`config.mk`:
```
export PLATFORM = ihp-sg13g2
export DESIGN_NAME = comport_uart
export DESIGN_NICKNAME = d
export VERILOG_FILES = /design/src/rtl/comport_pkg.sv /design/src/rtl/comport_fifo.sv /design/src/rtl/comport_uart.sv
export SDC_FILE = /design/constraint.sdc
export NUM_CORES = 1
export LEC_CHECK = 0
export BUFFER_PORTS_ARGS = -buffer_cell sg13g2_buf_2
export CAP_MARGIN = 10
export CORE_UTILIZATION = 25
export CTS_BUF_LIST = sg13g2_buf_16
export DETAILED_ROUTE_END_ITERATION = 10
export GPL_TIMING_DRIVEN = 0
export PLACE_DENSITY = 0.37
export SYNTH_ARGS = -nofsm -noshare
export SYNTH_HDL_FRONTEND = slang
export SYNTH_HIERARCHICAL = 1
export SYNTH_SLANG_ARGS = --single-unit
```
`constraint.sdc`:
```
create_clock -name clk -period 4.3 [get_ports clk]
set_input_delay 0.43 -clock clk [delete_from_list [all_inputs] [get_ports clk]]
set_output_delay 0.43 -clock clk [all_outputs]
set_load 0.02 [all_outputs]
```
`src/rtl/comport_pkg.sv`:
```
// Shared definitions for the COM-port responder.
//   - register indices (A[10:8] of the $F8EF..$FFEF window)
//   - LSR bit positions and IIR codes
//   - serial FSM state enum and a packed struct holding both FSM states,
//     which is also the observation point for the TX and RX state machines.
package comport_pkg;

  localparam logic [2:0] REG_RBR_THR = 3'd0;
  localparam logic [2:0] REG_IER     = 3'd1;
  localparam logic [2:0] REG_IIR_FCR = 3'd2;
  localparam logic [2:0] REG_LCR     = 3'd3;
  localparam logic [2:0] REG_MCR     = 3'd4;
  localparam logic [2:0] REG_LSR     = 3'd5;
  localparam logic [2:0] REG_MSR     = 3'd6;
  localparam logic [2:0] REG_SCR     = 3'd7;

  localparam int LSR_DR   = 0;
  localparam int LSR_OE   = 1;
  localparam int LSR_FE   = 3;
  localparam int LSR_THRE = 5;
  localparam int LSR_TEMT = 6;

  localparam logic [7:0] IIR_RDA   = 8'hC4;
  localparam logic [7:0] IIR_THRE  = 8'hC2;
  localparam logic [7:0] IIR_NONE  = 8'hC1;
  localparam logic [7:0] MSR_VALUE = 8'hB0;

  typedef enum logic [1:0] {
    ST_IDLE  = 2'd0,
    ST_START = 2'd1,
    ST_DATA  = 2'd2,
    ST_STOP  = 2'd3
  } ser_state_t;

  typedef struct packed {
    ser_state_t tx;
    ser_state_t rx;
  } fsm_state_t;

endpackage

```
`src/rtl/comport_fifo.sv`:
```
// Synchronous FIFO with first-word-fall-through output.
//   clk, rst_n : clock, async active-low reset
//   push, din  : write (ignored when full)
//   pop        : read  (ignored when empty); dout always shows the head entry
//   flush      : empties the FIFO, overriding a same-cycle push/pop
//   full, empty: status
module comport_fifo #(
  parameter int AW = 4,
  parameter int W  = 8
) (
  input  logic         clk,
  input  logic         rst_n,
  input  logic         push,
  input  logic         pop,
  input  logic         flush,
  input  logic [W-1:0] din,
  output logic [W-1:0] dout,
  output logic         full,
  output logic         empty
);

  logic [W-1:0] mem [2**AW];
  logic [AW:0]  wptr;
  logic [AW:0]  rptr;
  logic         wr;
  logic         rd;

  // Extra pointer MSB distinguishes full from empty when the indices match.
  assign empty = (wptr == rptr);
  assign full  = (wptr[AW] != rptr[AW]) && (wptr[AW-1:0] == rptr[AW-1:0]);
  assign wr    = push && !full;
  assign rd    = pop && !empty;
  assign dout  = mem[rptr[AW-1:0]];

  always_ff @(posedge clk or negedge rst_n) begin
    if (!rst_n) begin
      wptr <= '0;
      rptr <= '0;
    end else if (flush) begin
      wptr <= '0;
      rptr <= '0;
    end else begin
      if (wr) wptr <= wptr + 1'b1;
      if (rd) rptr <= rptr + 1'b1;
    end
  end

  always_ff @(posedge clk) begin
    if (wr && !flush) mem[wptr[AW-1:0]] <= din;
  end

endmodule

```
`src/rtl/comport_uart.sv`:
```
// Z80 COM-port responder: 16550-subset register file plus 8N1 UART.
//   clk, rst_n                  : clock, async active-low reset
//   wait_start/rnw/addr/wdata   : one-cycle request from the port decoder
//   wait_rdata, wait_end        : read data and one-cycle completion pulse
//   rxd, txd                    : serial line (txd idles high)
//   irq                         : registered interrupt request
//
// Handshake: wait_start is accepted only when idle (req_q and wait_end low).
// The request is latched on that edge (cycle 0), the register access and all
// its side effects happen on the next edge (cycle 1), and wait_end is high for
// exactly cycle 2. wait_rdata is updated by reads only and holds until the
// next read completes.
module comport_uart
  import comport_pkg::*;
#(
  parameter int          FIFO_AW   = 4,
  parameter logic [15:0] DIV_RESET = 16'd1
) (
  input  logic       clk,
  input  logic       rst_n,
  input  logic       wait_start,
  input  logic       wait_rnw,
  input  logic [2:0] wait_addr,
  input  logic [7:0] wait_wdata,
  output logic [7:0] wait_rdata,
  output logic       wait_end,
  input  logic       rxd,
  output logic       txd,
  output logic       irq
);

  logic       req_q, req_rnw;
  logic [2:0] req_addr;
  logic [7:0] req_wdata;
  logic [1:0] ier;
  logic [7:0] lcr, mcr, scr, dll, dlm, lsr, iir, rd_mux;
  logic       oe, fe, dlab, acc_rd, acc_wr;
  logic       dr, thre, temt;
  logic       rx_pop, rx_flush, rx_empty, rx_full, rx_push;
  logic       tx_push, tx_pop, tx_flush, tx_empty, tx_full;
  logic [7:0] rx_dout, tx_dout;
  logic [15:0] baud_cnt, div;
  logic       tick;
  logic [1:0] rx_sync;
  logic       rx_in, tx_line;

  fsm_state_t st, st_n;
  logic [3:0] tx_tcnt, tx_tcnt_n, rx_tcnt, rx_tcnt_n;
  logic [2:0] tx_bcnt, tx_bcnt_n, rx_bcnt, rx_bcnt_n;
  logic [7:0] tx_shift, tx_shift_n, rx_shift, rx_shift_n;

  // ---------------- request capture ----------------
  always_ff @(posedge clk or negedge rst_n) begin
    if (!rst_n) begin
      req_q     <= 1'b0;
      req_rnw   <= 1'b0;
      req_addr  <= '0;
      req_wdata <= '0;
      wait_end  <= 1'b0;
    end else begin
      req_q    <= wait_start && !req_q && !wait_end;
      wait_end <= req_q;
      if (wait_start && !req_q && !wait_end) begin
        req_rnw   <= wait_rnw;
        req_addr  <= wait_addr;
        req_wdata <= wait_wdata;
      end
    end
  end

  assign dlab     = lcr[7];
  assign acc_rd   = req_q && req_rnw;
  assign acc_wr   = req_q && !req_rnw;
  assign rx_pop   = acc_rd && (req_addr == REG_RBR_THR) && !dlab;
  assign tx_push  = acc_wr && (req_addr == REG_RBR_THR) && !dlab && !tx_full;
  assign rx_flush = acc_wr && (req_addr == REG_IIR_FCR) && req_wdata[1];
  assign tx_flush = acc_wr && (req_addr == REG_IIR_FCR) && req_wdata[2];

  assign dr   = !rx_empty;
  assign thre = tx_empty;
  assign temt = tx_empty && (st.tx == ST_IDLE);

  always_comb begin
    lsr           = '0;
    lsr[LSR_DR]   = dr;
    lsr[LSR_OE]   = oe;
    lsr[LSR_FE]   = fe;
    lsr[LSR_THRE] = thre;
    lsr[LSR_TEMT] = temt;
    if (ier[0] && dr)        iir = IIR_RDA;
    else if (ier[1] && thre) iir = IIR_THRE;
    else                     iir = IIR_NONE;
    case (req_addr)
      REG_RBR_THR: rd_mux = dlab ? dll : (rx_empty ? 8'h00 : rx_dout);
      REG_IER:     rd_mux = dlab ? dlm : {6'b0, ier};
      REG_IIR_FCR: rd_mux = iir;
      REG_LCR:     rd_mux = lcr;
      REG_MCR:     rd_mux = mcr;
      REG_LSR:     rd_mux = lsr;
      REG_MSR:     rd_mux = MSR_VALUE;
      default:     rd_mux = scr;
    endcase
  end

  // ---------------- register file ----------------
  always_ff @(posedge clk or negedge rst_n) begin
    if (!rst_n) begin
      ier        <= '0;
      lcr        <= '0;
      mcr        <= '0;
      scr        <= '0;
      {dlm, dll} <= DIV_RESET;
      oe         <= 1'b0;
      fe         <= 1'b0;
      wait_rdata <= '0;
      irq        <= 1'b0;
    end else begin
      if (acc_wr) begin
        case (req_addr)
          REG_RBR_THR: if (dlab) dll <= req_wdata;
          REG_IER:     if (dlab) dlm <= req_wdata; else ier <= req_wdata[1:0];
          REG_LCR:     lcr <= req_wdata;
          REG_MCR:     mcr <= req_wdata;
          REG_SCR:     scr <= req_wdata;
          default:     ;
        endcase
      end
      if (acc_rd) wait_rdata <= rd_mux;
      // A new error in the same cycle as an LSR read must not be lost.
      if (rx_push && rx_full)                   oe <= 1'b1;
      else if (acc_rd && req_addr == REG_LSR)   oe <= 1'b0;
      if (rx_push && !rx_in)                    fe <= 1'b1;
      else if (acc_rd && req_addr == REG_LSR)   fe <= 1'b0;
      irq <= (ier[0] && dr) || (ier[1] && thre);
    end
  end

  // ---------------- baud generator (16x) ----------------
  assign div  = {dlm, dll};
  assign tick = (baud_cnt == 16'd0) && (div != 16'd0);

  always_ff @(posedge clk or negedge rst_n) begin
    if (!rst_n)                  baud_cnt <= '0;
    else if (baud_cnt == 16'd0)  baud_cnt <= (div == 16'd0) ? 16'd0 : div - 16'd1;
    else                         baud_cnt <= baud_cnt - 16'd1;
  end

  // ---------------- serial line ----------------
  always_ff @(posedge clk or negedge rst_n) begin
    if (!rst_n) rx_sync <= 2'b11;
    else        rx_sync <= {rx_sync[0], rxd};
  end

  assign tx_line = (st.tx == ST_START) ? 1'b0 :
                   (st.tx == ST_DATA)  ? tx_shift[0] : 1'b1;
  // Loopback feeds the TX line straight back (already synchronous).
  assign rx_in   = mcr[4] ? tx_line : rx_sync[1];
  assign txd     = tx_line | mcr[4];

  // ---------------- TX / RX state machines ----------------
  always_ff @(posedge clk or negedge rst_n) begin
    if (!rst_n) begin
      st       <= '{tx: ST_IDLE, rx: ST_IDLE};
      tx_tcnt  <= '0;
      tx_bcnt  <= '0;
      tx_shift <= '0;
      rx_tcnt  <= '0;
      rx_bcnt  <= '0;
      rx_shift <= '0;
    end else begin
      st       <= st_n;
      tx_tcnt  <= tx_tcnt_n;
      tx_bcnt  <= tx_bcnt_n;
      tx_shift <= tx_shift_n;
      rx_tcnt  <= rx_tcnt_n;
      rx_bcnt  <= rx_bcnt_n;
      rx_shift <= rx_shift_n;
    end
  end

  always_comb begin
    st_n       = st;
    tx_tcnt_n  = tx_tcnt;
    tx_bcnt_n  = tx_bcnt;
    tx_shift_n = tx_shift;
    rx_tcnt_n  = rx_tcnt;
    rx_bcnt_n  = rx_bcnt;
    rx_shift_n = rx_shift;
    tx_pop     = 1'b0;
    rx_push    = 1'b0;

    // Each non-idle TX state lasts 16 ticks; tcnt wraps 15 -> 0 on exit.
    case (st.tx)
      ST_IDLE: if (tick && !tx_empty) begin
        tx_pop     = 1'b1;
        tx_shift_n = tx_dout;
        tx_tcnt_n  = '0;
        st_n.tx    = ST_START;
      end
      ST_START: if (tick) begin
        tx_tcnt_n = tx_tcnt + 4'd1;
        if (tx_tcnt == 4'd15) begin
          tx_bcnt_n = '0;
          st_n.tx   = ST_DATA;
        end
      end
      ST_DATA: if (tick) begin
        tx_tcnt_n = tx_tcnt + 4'd1;
        if (tx_tcnt == 4'd15) begin
          tx_shift_n = {1'b0, tx_shift[7:1]};
          tx_bcnt_n  = tx_bcnt + 3'd1;
          if (tx_bcnt == 3'd7) st_n.tx = ST_STOP;
        end
      end
      ST_STOP: if (tick) begin
        tx_tcnt_n = tx_tcnt + 4'd1;
        if (tx_tcnt == 4'd15) begin
          if (!tx_empty) begin
            tx_pop     = 1'b1;
            tx_shift_n = tx_dout;
            st_n.tx    = ST_START;
          end else begin
            st_n.tx = ST_IDLE;
          end
        end
      end
      default: st_n.tx = ST_IDLE;
    endcase

    // RX re-checks the start bit half a bit in, then samples bit centres.
    case (st.rx)
      ST_IDLE: if (tick && !rx_in) begin
        rx_tcnt_n = '0;
        st_n.rx   = ST_START;
      end
      ST_START: if (tick) begin
        rx_tcnt_n = rx_tcnt + 4'd1;
        if (rx_tcnt == 4'd7) begin
          rx_tcnt_n = '0;
          rx_bcnt_n = '0;
          st_n.rx   = rx_in ? ST_IDLE : ST_DATA;
        end
      end
      ST_DATA: if (tick) begin
        rx_tcnt_n = rx_tcnt + 4'd1;
        if (rx_tcnt == 4'd15) begin
          rx_shift_n = {rx_in, rx_shift[7:1]};
          rx_bcnt_n  = rx_bcnt + 3'd1;
          if (rx_bcnt == 3'd7) st_n.rx = ST_STOP;
        end
      end
      ST_STOP: if (tick) begin
        rx_tcnt_n = rx_tcnt + 4'd1;
        if (rx_tcnt == 4'd15) begin
          rx_push = 1'b1;
          st_n.rx = ST_IDLE;
        end
      end
      default: st_n.rx = ST_IDLE;
    endcase
  end

  // ---------------- FIFOs ----------------
  comport_fifo #(.AW(FIFO_AW), .W(8)) u_rx_fifo (
    .clk   (clk),
    .rst_n (rst_n),
    .push  (rx_push),
    .pop   (rx_pop),
    .flush (rx_flush),
    .din   (rx_shift),
    .dout  (rx_dout),
    .full  (rx_full),
    .empty (rx_empty)
  );

  comport_fifo #(.AW(FIFO_AW), .W(8)) u_tx_fifo (
    .clk   (clk),
    .rst_n (rst_n),
    .push  (tx_push),
    .pop   (tx_pop),
    .flush (tx_flush),
    .din   (req_wdata),
    .dout  (tx_dout),
    .full  (tx_full),
    .empty (tx_empty)
  );

endmodule

```
==> results of run 1 <==
==> state kept, by name, indices dropped and copies added, names as in the netlist, 8 cells and up <==
name           cells
u_tx_fifo/mem    128
dll                8
dlm                8
baud_cnt          16
wait_rdata         8
mcr                8
req_wdata          8
scr                8
tx_shift           8
rx_shift           8
u_rx_fifo/mem    128
lcr                8
==> layout by cell type, fill, tap and decap left out, drive strengths merged, types with 34 or more instances in the layout <==
cell    netlist  final
nor3         35     35
dfrbpq      395    395
inv          32     34
nand2        72     72
buf         157    344
tiehi         2    256
o21ai        78     78
mux2        344    344
a21oi        54     54
nor2         62     62
mux4         71     71
==> logic make-up after synthesis <==
group | count (synthesis) | synth area share, %
AOI/OAI and AO/OA | 181 | 5.03
xor gates and xnor gates | 32 | 1.31
buffers and inverters | 189 | 5.44
DFF | 395 | 54.6
muxes | 415 | 25.3
other | 2 | 0.0410
and+or+nand+nor | 322 | 8.30
==> layout make-up <==
cell class                 count  share of cell area (%)
buffer                       157                    4.25
multi-input combinational    950                    34.3
timing repair buffer         122                    2.27
inverter                      32                   0.436
sequential                   395                    47.0
tie                          256                    4.51
clock buffer                  65                    7.16
clock inverter                 2                  0.0397
==> path summary, 6_finish.rpt <==
kind / start / slack (ns) / to / depth (start not counted)
setup / recovery: baud_cnt[0] / 1.32 / u_rx_fifo/mem[2][6] / 13
hold / removal: rx_sync[0] / 0.19 / rx_sync[1] / 0
setup reg to reg: baud_cnt[0] / 1.32 / u_rx_fifo/mem[2][6] / 13
hold reg to reg: rx_sync[0] / 0.19 / rx_sync[1] / 0
max in group asynchronous: rst_n / 2.70 / req_addr[0] / 6
min in group asynchronous: rst_n / 0.52 / u_rx_fifo/rptr[3] / 2
==> critical path: stages (launching register included) <==
cell and delay (ns):
sg13g2_dfrbpq_1 0.22, sg13g2_nor4_2 0.29, sg13g2_nand4_1 0.15, sg13g2_buf_4 0.13, sg13g2_a21o_1 0.17, sg13g2_buf_4 0.11, sg13g2_buf_1 0.19, sg13g2_nor4_2 0.49
sg13g2_inv_1 0.12, sg13g2_nor2_1 0.16, sg13g2_nand3b_1 0.22, sg13g2_nor4_1 0.19, sg13g2_buf_4 0.21, sg13g2_mux2_1 0.18
==> routing by layer <==
layer / wire length [µm] / up-vias / track usage [%]
Metal4: 624 / 0 / 0.0221
Metal5: 0 / - / 0
Metal2: 38600 / 5893 / 13.3
Metal3: 39300 / 93 / 10.9
Metal1: - / 6535 / -
==> metrics by stage <==
| stage | total power [mW] | std cells | setup slack (ns) |
|---|---|---|---|
| after floorplan | 6.71 | 1790 | 2.24 |
| after global placement | 7.17 | 1816 | 1.49 |
| after detailed placement | 7.21 | 1912 | 1.27 |
| after CTS | 10.6 | 1979 | 1.23 |
| after global routing | 10.9 | 1979 | 1.00 |
| final | 10.5 | 1979 | 1.32 |
==> power by group through the flow <==
| stage | sequential, mW | clock [mW] | combinational [mW] |
|---|---|---|---|
| after floorplan | 5.75 | 0 | 0.960 |
| after global placement | 5.84 | 0 | 1.33 |
| after detailed placement | 5.83 | 0 | 1.38 |
| after CTS | 5.79 | 3.44 | 1.38 |
| after global routing | 5.82 | 3.59 | 1.52 |
| final | 5.78 | 3.38 | 1.37 |
==> results.rst, run 1 <==
.. list-table::
   :header-rows: 1

   * - Metric
     - Value
   * - CTS buffer count
     - 59
   * - Crit path max fanout
     - 8
   * - Final Cycle Share
     - 69.2%
   * - Detailed-router iteration count before antenna repair
     - 4
   * - Maximum capacitance violations
     - 0
   * - Number of I/O pins
     - 27
   * - Routability congestion estimate from global placement
     - 0.448
   * - Slew Limit Fails
     - 0
   * - Wire length of the first global-routing pass
     - 114,000 µm
   * - Clock power share
     - 32.1%
   * - Power density over the cells
     - 256 mW/mm²
   * - Dominant synthesized flop cell
     - sg13g2_dfrbpq_1
   * - Crit start category
     - flop
   * - Overall track demand over capacity in global routing
     - 6.02%
   * - Unrepaired setup endpoints after global routing
     - false
   * - Number of standard-cell rows in the floorplan
     - 99
   * - Worst vdd rail ir drop
     - 3.83 mV
   * - Sequential share of the synthesized area
     - 54.6%
   * - Fraction of final layout cells with drive strength greater than 1
     - 8.64%
   * - DRC violation count after routing
     - 0
   * - Core Box Area
     - 0.141 mm²
   * - Total of hold buffers inserted after clock tree synthesis
     - 0
   * - Number of buffers inserted by port buffering
     - 26
   * - Warning count from the yosys run
     - 5
   * - Most numerous cell in the Yosys netlist
     - sg13g2_dfrbpq_1
   * - Kind of critical path
     - reg2reg
   * - Psw
     - 2.13 mW
   * - Crit path time final
     - 2.98 ns
   * - Horizontal extent of the die
     - 411 µm
   * - Leak pwr
     - 6470 nW
   * - Detailed router's first-iteration violation count
     - 466
   * - Fmax
     - 336 MHz
   * - Routed wire length per instance
     - 39.7 µm
   * - Layout area overhead
     - 16.2%
   * - Avg Vias per Cell
     - 6.33
   * - Top cells by area, synth
     - sg13g2_dfrbpq_1 (55%), sg13g2_mux2_1 (18%), sg13g2_mux4_1 (7.6%), sg13g2_o21ai_1 (2.0%), sg13g2_buf_1 (1.8%)
   * - TritonCTS Sinks
     - 395
   * - CTS tree
     - done
   * - Yosys top cell area share
     - 54.6%
   * - Clock tree root driver cell
     - sg13g2_buf_16
   * - Placement-stage cell area
     - 0.0382 mm²
   * - Area of the die
     - 0.169 mm²
   * - Post-route standard cell area excluding fillers
     - 0.0412 mm²
   * - Synthesized area
     - 0.0354 mm²
   * - Clock Pin Slew Worst Setup and Hold Paths
     - 0.03 ns
   * - Rel. slew slack
     - 61.0%
   * - Number of buffers added for setup after CTS
     - 0
   * - Half-perimeter wire length after detailed placement
     - 57,800 µm
   * - Part of the total power dissipated in combinational logic
     - 13.0%
   * - Fill cell count
     - 9,067
   * - Final wirelength
     - 78,500 µm
   * - Num tapcells
     - 0
   * - Post-layout nets
     - 1,989
   * - CP Data Arrival Time
     - 3.15 ns
   * - Worst clock skew
     - 0.00990 ns
   * - Average cell area after synthesis
     - 23.1 µm²
   * - Utilization after layout
     - 29.3%
   * - Sequential cell fraction of total power
     - 54.9%
   * - Residual antenna-violating net count after detailed routing
     - 0
   * - WHS
     - 0.192 ns
   * - Vias
     - 12,500
   * - Longest Clk Path Bufs
     - 3
   * - Distinct cells, synth
     - 37
   * - Element type at the critical path end
     - flop
   * - Clk Latency, worst-skew pair
     - 0.30 ns
   * - Most instantiated cells after synthesis
     - sg13g2_dfrbpq_1 (395), sg13g2_mux2_1 (344), sg13g2_buf_1 (89)
   * - Required @ worst endpoint
     - 4.47 ns
   * - Vias in the first global route
     - 13,800
   * - Chip height
     - 411 µm
   * - Path type of the worst min-delay path
     - reg2reg
   * - Max-fanout violation count
     - 0
   * - Initial antenna violation count
     - 0
   * - H-tree level count
     - 3
   * - Setup TNS Final
     - 0 ns
   * - Storage element area
     - 0.0194 mm²
   * - Transition time at the pin with the least slew margin
     - 0.977 ns
   * - # resized after CTS
     - 0
   * - Effective utilization at floorplan
     - 25.2%
   * - Post-synth top area cell
     - sg13g2_dfrbpq_1
   * - Largest net degree at the start of global routing
     - 9
   * - Net Sw Frac
     - 20.2%
   * - Internal power contribution
     - 8.39 mW
   * - Status
     - finished clean
   * - Antenna diode count
     - 0
   * - Number of instances in the synthesized netlist
     - 1,536
   * - Global route total overflow
     - 0
   * - Flip-flop and latch count after synthesis
     - 395
   * - Number of failing hold endpoints at the final stage
     - 0
   * - Area of the multi-input gates
     - 0.0141 mm²
   * - Setup violations, final
     - 0
No activity file was read; power rests on OpenSTA's default activity.
==> inputs of run 2 (changes only) <==
Settings changed: PLACE_DENSITY 0.37 to 0.39.
Clock period 4.3 ns to 2.6 ns, I/O delays scaled along.
==> run 2 against run 1 <==
Against the previous run: routed wire length is 1.1% lower; cell count increased by 0.51%; global-route usage is 0.054 points lower; sequential power up 65%; critical path depth grew 4; via count is 0.11% higher; sequential share of layout area is 0.25 points lower; hold slack got worse by 0.11 ns; setup slack worse by 1.1 ns; final area rose by 0.52%; largest power group unchanged.
==> results.rst, run 2 (synthesis results as in run 1) <==
.. list-table::
   :header-rows: 1

   * - Metric
     - Value
   * - CP Data Arrival Time
     - 2.57 ns (-0.58 ns)
   * - Sequential cell fraction of total power
     - 54.8% (about the same)
   * - Max-fanout violation count
     - 0 (unchanged)
   * - Net Sw Frac
     - 20.1% (-0.14 points)
   * - Fraction of final layout cells with drive strength greater than 1
     - 9.45% (+0.81 points)
   * - Required @ worst endpoint
     - 2.77 ns (-1.70 ns)
   * - Status
     - finished clean
   * - Number of buffers inserted by port buffering
     - 26 (unchanged)
   * - Routed wire length per instance
     - 39.1 µm (-1.6%)
   * - Total of hold buffers inserted after clock tree synthesis
     - 0 (unchanged)
   * - Number of I/O pins
     - 27 (unchanged)
   * - Max stage delay cell, worst path
     - sg13g2_nand4_1
   * - Worst slack at placement
     - -0.409 ns (-1.68 ns)
   * - H-tree level count
     - 3 (unchanged)
   * - Residual antenna-violating net count after detailed routing
     - 0 (unchanged)
   * - Largest net degree at the start of global routing
     - 9 (unchanged)
   * - Rel. slew slack
     - 62.7% (+1.7 points)
   * - Routability congestion estimate from global placement
     - 0.448 (+0.11%)
   * - TritonCTS Sinks
     - 395 (unchanged)
   * - Routed length on Metal3
     - 39,400 µm (+0.39%)
   * - Most common library cell in the layout ignoring fill and taps
     - sg13g2_dfrbpq_1
   * - Number of standard-cell rows in the floorplan
     - 99 (unchanged)
   * - Core Box Area
     - 0.141 mm² (unchanged)
   * - Clock power share
     - 32.1% (about the same)
   * - Vias in the first global route
     - 14,100 (+1.8%)
   * - CTS tree
     - done
   * - Global route total overflow
     - 0 (unchanged)
   * - DRC violation count after routing
     - 0 (unchanged)
   * - Num tapcells
     - 0 (unchanged)
   * - Final Cycle Share
     - 92.4% (+23 points)
   * - Fmax
     - 416 MHz (+24%)
   * - Clock tree root driver cell
     - sg13g2_buf_16
   * - Clk Latency, worst-skew pair
     - 0.29 ns (about the same)
   * - Delay of the slowest cell on the worst path
     - 0.22 ns (-0.27 ns)
   * - Area of the die
     - 0.169 mm² (unchanged)
   * - Post-layout nets
     - 2,000 (+0.55%)
   * - Psw
     - 3.51 mW (+65%)
   * - Setup violations, final
     - 0 (unchanged)
   * - Slew Limit Fails
     - 0 (unchanged)
   * - Internal power contribution
     - 13.9 mW (+66%)
   * - Commonest cells after routing, fill and taps aside
     - sg13g2_dfrbpq_1 (395), sg13g2_mux2_1 (344), sg13g2_tiehi (256)
   * - Kind of critical path
     - reg2reg
   * - Detailed router's first-iteration violation count
     - 458 (-1.7%)
   * - Buf/Inv on CP
     - 9 (+4)
   * - Path type of the worst min-delay path
     - in2reg
   * - Storage element area
     - 0.0194 mm² (unchanged)
   * - Transition time at the pin with the least slew margin
     - 0.934 ns (-0.0426 ns)
   * - Area of the multi-input gates
     - 0.0142 mm² (+0.23%)
   * - Detailed-router iteration count before antenna repair
     - 4 (unchanged)
   * - Effective utilization at floorplan
     - 25.2% (unchanged)
   * - Wire length on Metal2
     - 37,400 µm (-3.1%)
   * - Crit start category
     - flop
   * - Worst clock skew
     - 0.00839 ns (-0.00151 ns)
   * - Crit path max fanout
     - 8 (unchanged)
   * - Metal4 wirelength from detailed routing
     - 800 µm (+28%)
   * - Avg Vias per Cell
     - 6.30 (-0.39%)
   * - Utilization after layout
     - 29.4% (+0.15 points)
   * - Worst vdd rail ir drop
     - 5.43 mV (+42%)
   * - Wire length of the first global-routing pass
     - 113,000 µm (-0.53%)
   * - Half-perimeter wire length after detailed placement
     - 57,200 µm (-1.1%)
   * - Setup TNS Final
     - 0 ns (unchanged)
   * - Vias
     - 12,500 (+0.11%)
   * - Clock Pin Slew Worst Setup and Hold Paths
     - 0.03 ns (about the same)
   * - Chip height
     - 411 µm (unchanged)
   * - Largest delay contributor family on the critical path
     - buffers and inverters
   * - Final setup margin
     - 0.198 ns (-1.13 ns)
   * - Part of the total power dissipated in combinational logic
     - 13.1% (about the same)
   * - Power density over the cells
     - 422 mW/mm² (+65%)
   * - Antenna diode count
     - 0 (unchanged)
   * - Element type at the critical path end
     - flop
   * - Fill cell count
     - 9,084 (+0.19%)
   * - Horizontal extent of the die
     - 411 µm (unchanged)
   * - Layout area overhead
     - 16.8%
   * - Maximum capacitance violations
     - 0 (unchanged)
   * - Overall track demand over capacity in global routing
     - 5.97% (-0.054 points)
   * - Initial antenna violation count
     - 0 (unchanged)
   * - Number of failing hold endpoints at the final stage
     - 0 (unchanged)
   * - Final wirelength
     - 77,700 µm (-1.1%)
   * - CTS buffer count
     - 59 (unchanged)
   * - Chain of cells forming the critical path
     - buf_16, buf_4, xnor2_1, nand4_1, buf_4, buf_16, buf_2, nor2_1, nor3_1, buf_2, buf_1, nand4_1, nor2_1, o21ai_1, buf_2, buf_2, mux2_1
   * - Leak pwr
     - 6450 nW (-0.24%)
   * - Longest Clk Path Bufs
     - 3 (unchanged)
   * - Cell repeated most along the worst path
     - sg13g2_buf_2
   * - Crit path time final
     - 2.40 ns (-0.574 ns)
-- run 2: changes by cell type in the layout (fill, tap and decap cells not counted) --
cell           previous run  this run
sg13g2_nor4_2             6         8
sg13g2_nor2_1            62        61
sg13g2_buf_4             24        28
sg13g2_nor2_2             0         1
sg13g2_buf_8             17        19
sg13g2_nor4_1            16        14
sg13g2_inv_1             32        31
sg13g2_inv_4              2         1
sg13g2_buf_2             50        57
sg13g2_nor3_1            35        34
sg13g2_buf_1            185       183
sg13g2_nor3_2             0         1
sg13g2_buf_16            68        69
-- run 2: repair_timing --
action,in CTS,in global routing
hold endpoints to repair,0,0
resized for setup,4,14
setup buffers,6,4
cloned,0,0
pin swaps,4,3
endpoints found under the setup margin,217,193
-- run 2: worst register-to-register path, stage by stage, from the launching register on --
cell             delay (ns)
sg13g2_dfrbpq_1        0.21
sg13g2_buf_16          0.09
sg13g2_buf_4           0.15
sg13g2_xnor2_1         0.11
sg13g2_nand4_1         0.07
sg13g2_buf_4           0.13
sg13g2_buf_16          0.08
sg13g2_buf_2           0.13
sg13g2_nor2_1          0.07
sg13g2_nor3_1          0.13
sg13g2_buf_2           0.13
sg13g2_buf_1           0.17
sg13g2_nand4_1         0.22
sg13g2_nor2_1          0.10
sg13g2_o21ai_1         0.06
sg13g2_buf_2           0.09
sg13g2_buf_2           0.18
sg13g2_mux2_1          0.18
-- run 2: per-layer routing --
| layer | track usage (%) | part of all wire [%] |
|---|---|---|
| Metal5 | 0 | 0 |
| Metal4 | 0.0369 | 1.0 |
| Metal3 | 11.0 | 51 |
| Metal2 | 13.0 | 48 |
-- run 2: area by class of cell --
| cell class | instances | share of cell area (%) |
|---|---|---|
| Timing Repair Buffer | 133 | 2.57 |
| Inverter | 32 | 0.434 |
| Sequential cell | 395 | 46.8 |
| Tie cell | 256 | 4.49 |
| Clock buffer | 66 | 7.23 |
| Buffer | 157 | 4.28 |
| Multi-Input combinational cell | 950 | 34.2 |
-- run 2: path summary, 6_finish.rpt --
kind                                    from                  end  slack (ns)  depth (start not counted)
max                        u_tx_fifo/rptr[2]  u_tx_fifo/mem[7][3]        0.20                         17
min                                      rxd           rx_sync[0]        0.08                          2
max reg2reg                u_tx_fifo/rptr[2]  u_tx_fifo/mem[7][3]        0.20                         17
min reg2reg                            req_q             wait_end        0.20                          0
max in group asynchronous              rst_n               mcr[7]        1.26                          6
min in group asynchronous              rst_n           rx_bcnt[1]        0.57                          3
-- run 2: power by group through the flow --
stage	clock [mW]	sequential (mW)	combinational, mW
finish	5.61	9.56	2.29
global route	5.94	9.63	2.54
CTS	5.71	9.58	2.29
detailed placement	0	9.64	2.28
global placement	0	9.65	2.19
floorplan	0	9.51	1.59
-- run 2: stage by stage --
stage	hold WS [ns]	instance area (µm²)	instances	power, mW
after floorplan	0.184	37300	1790	11.1
after global placement	0.189	37500	1816	11.8
after detailed placement	0.192	38200	1913	11.9
after CTS	0.0123	41300	1985	17.6
after global routing	0.0131	41400	1989	18.1
final	0.0782	41400	1989	17.5
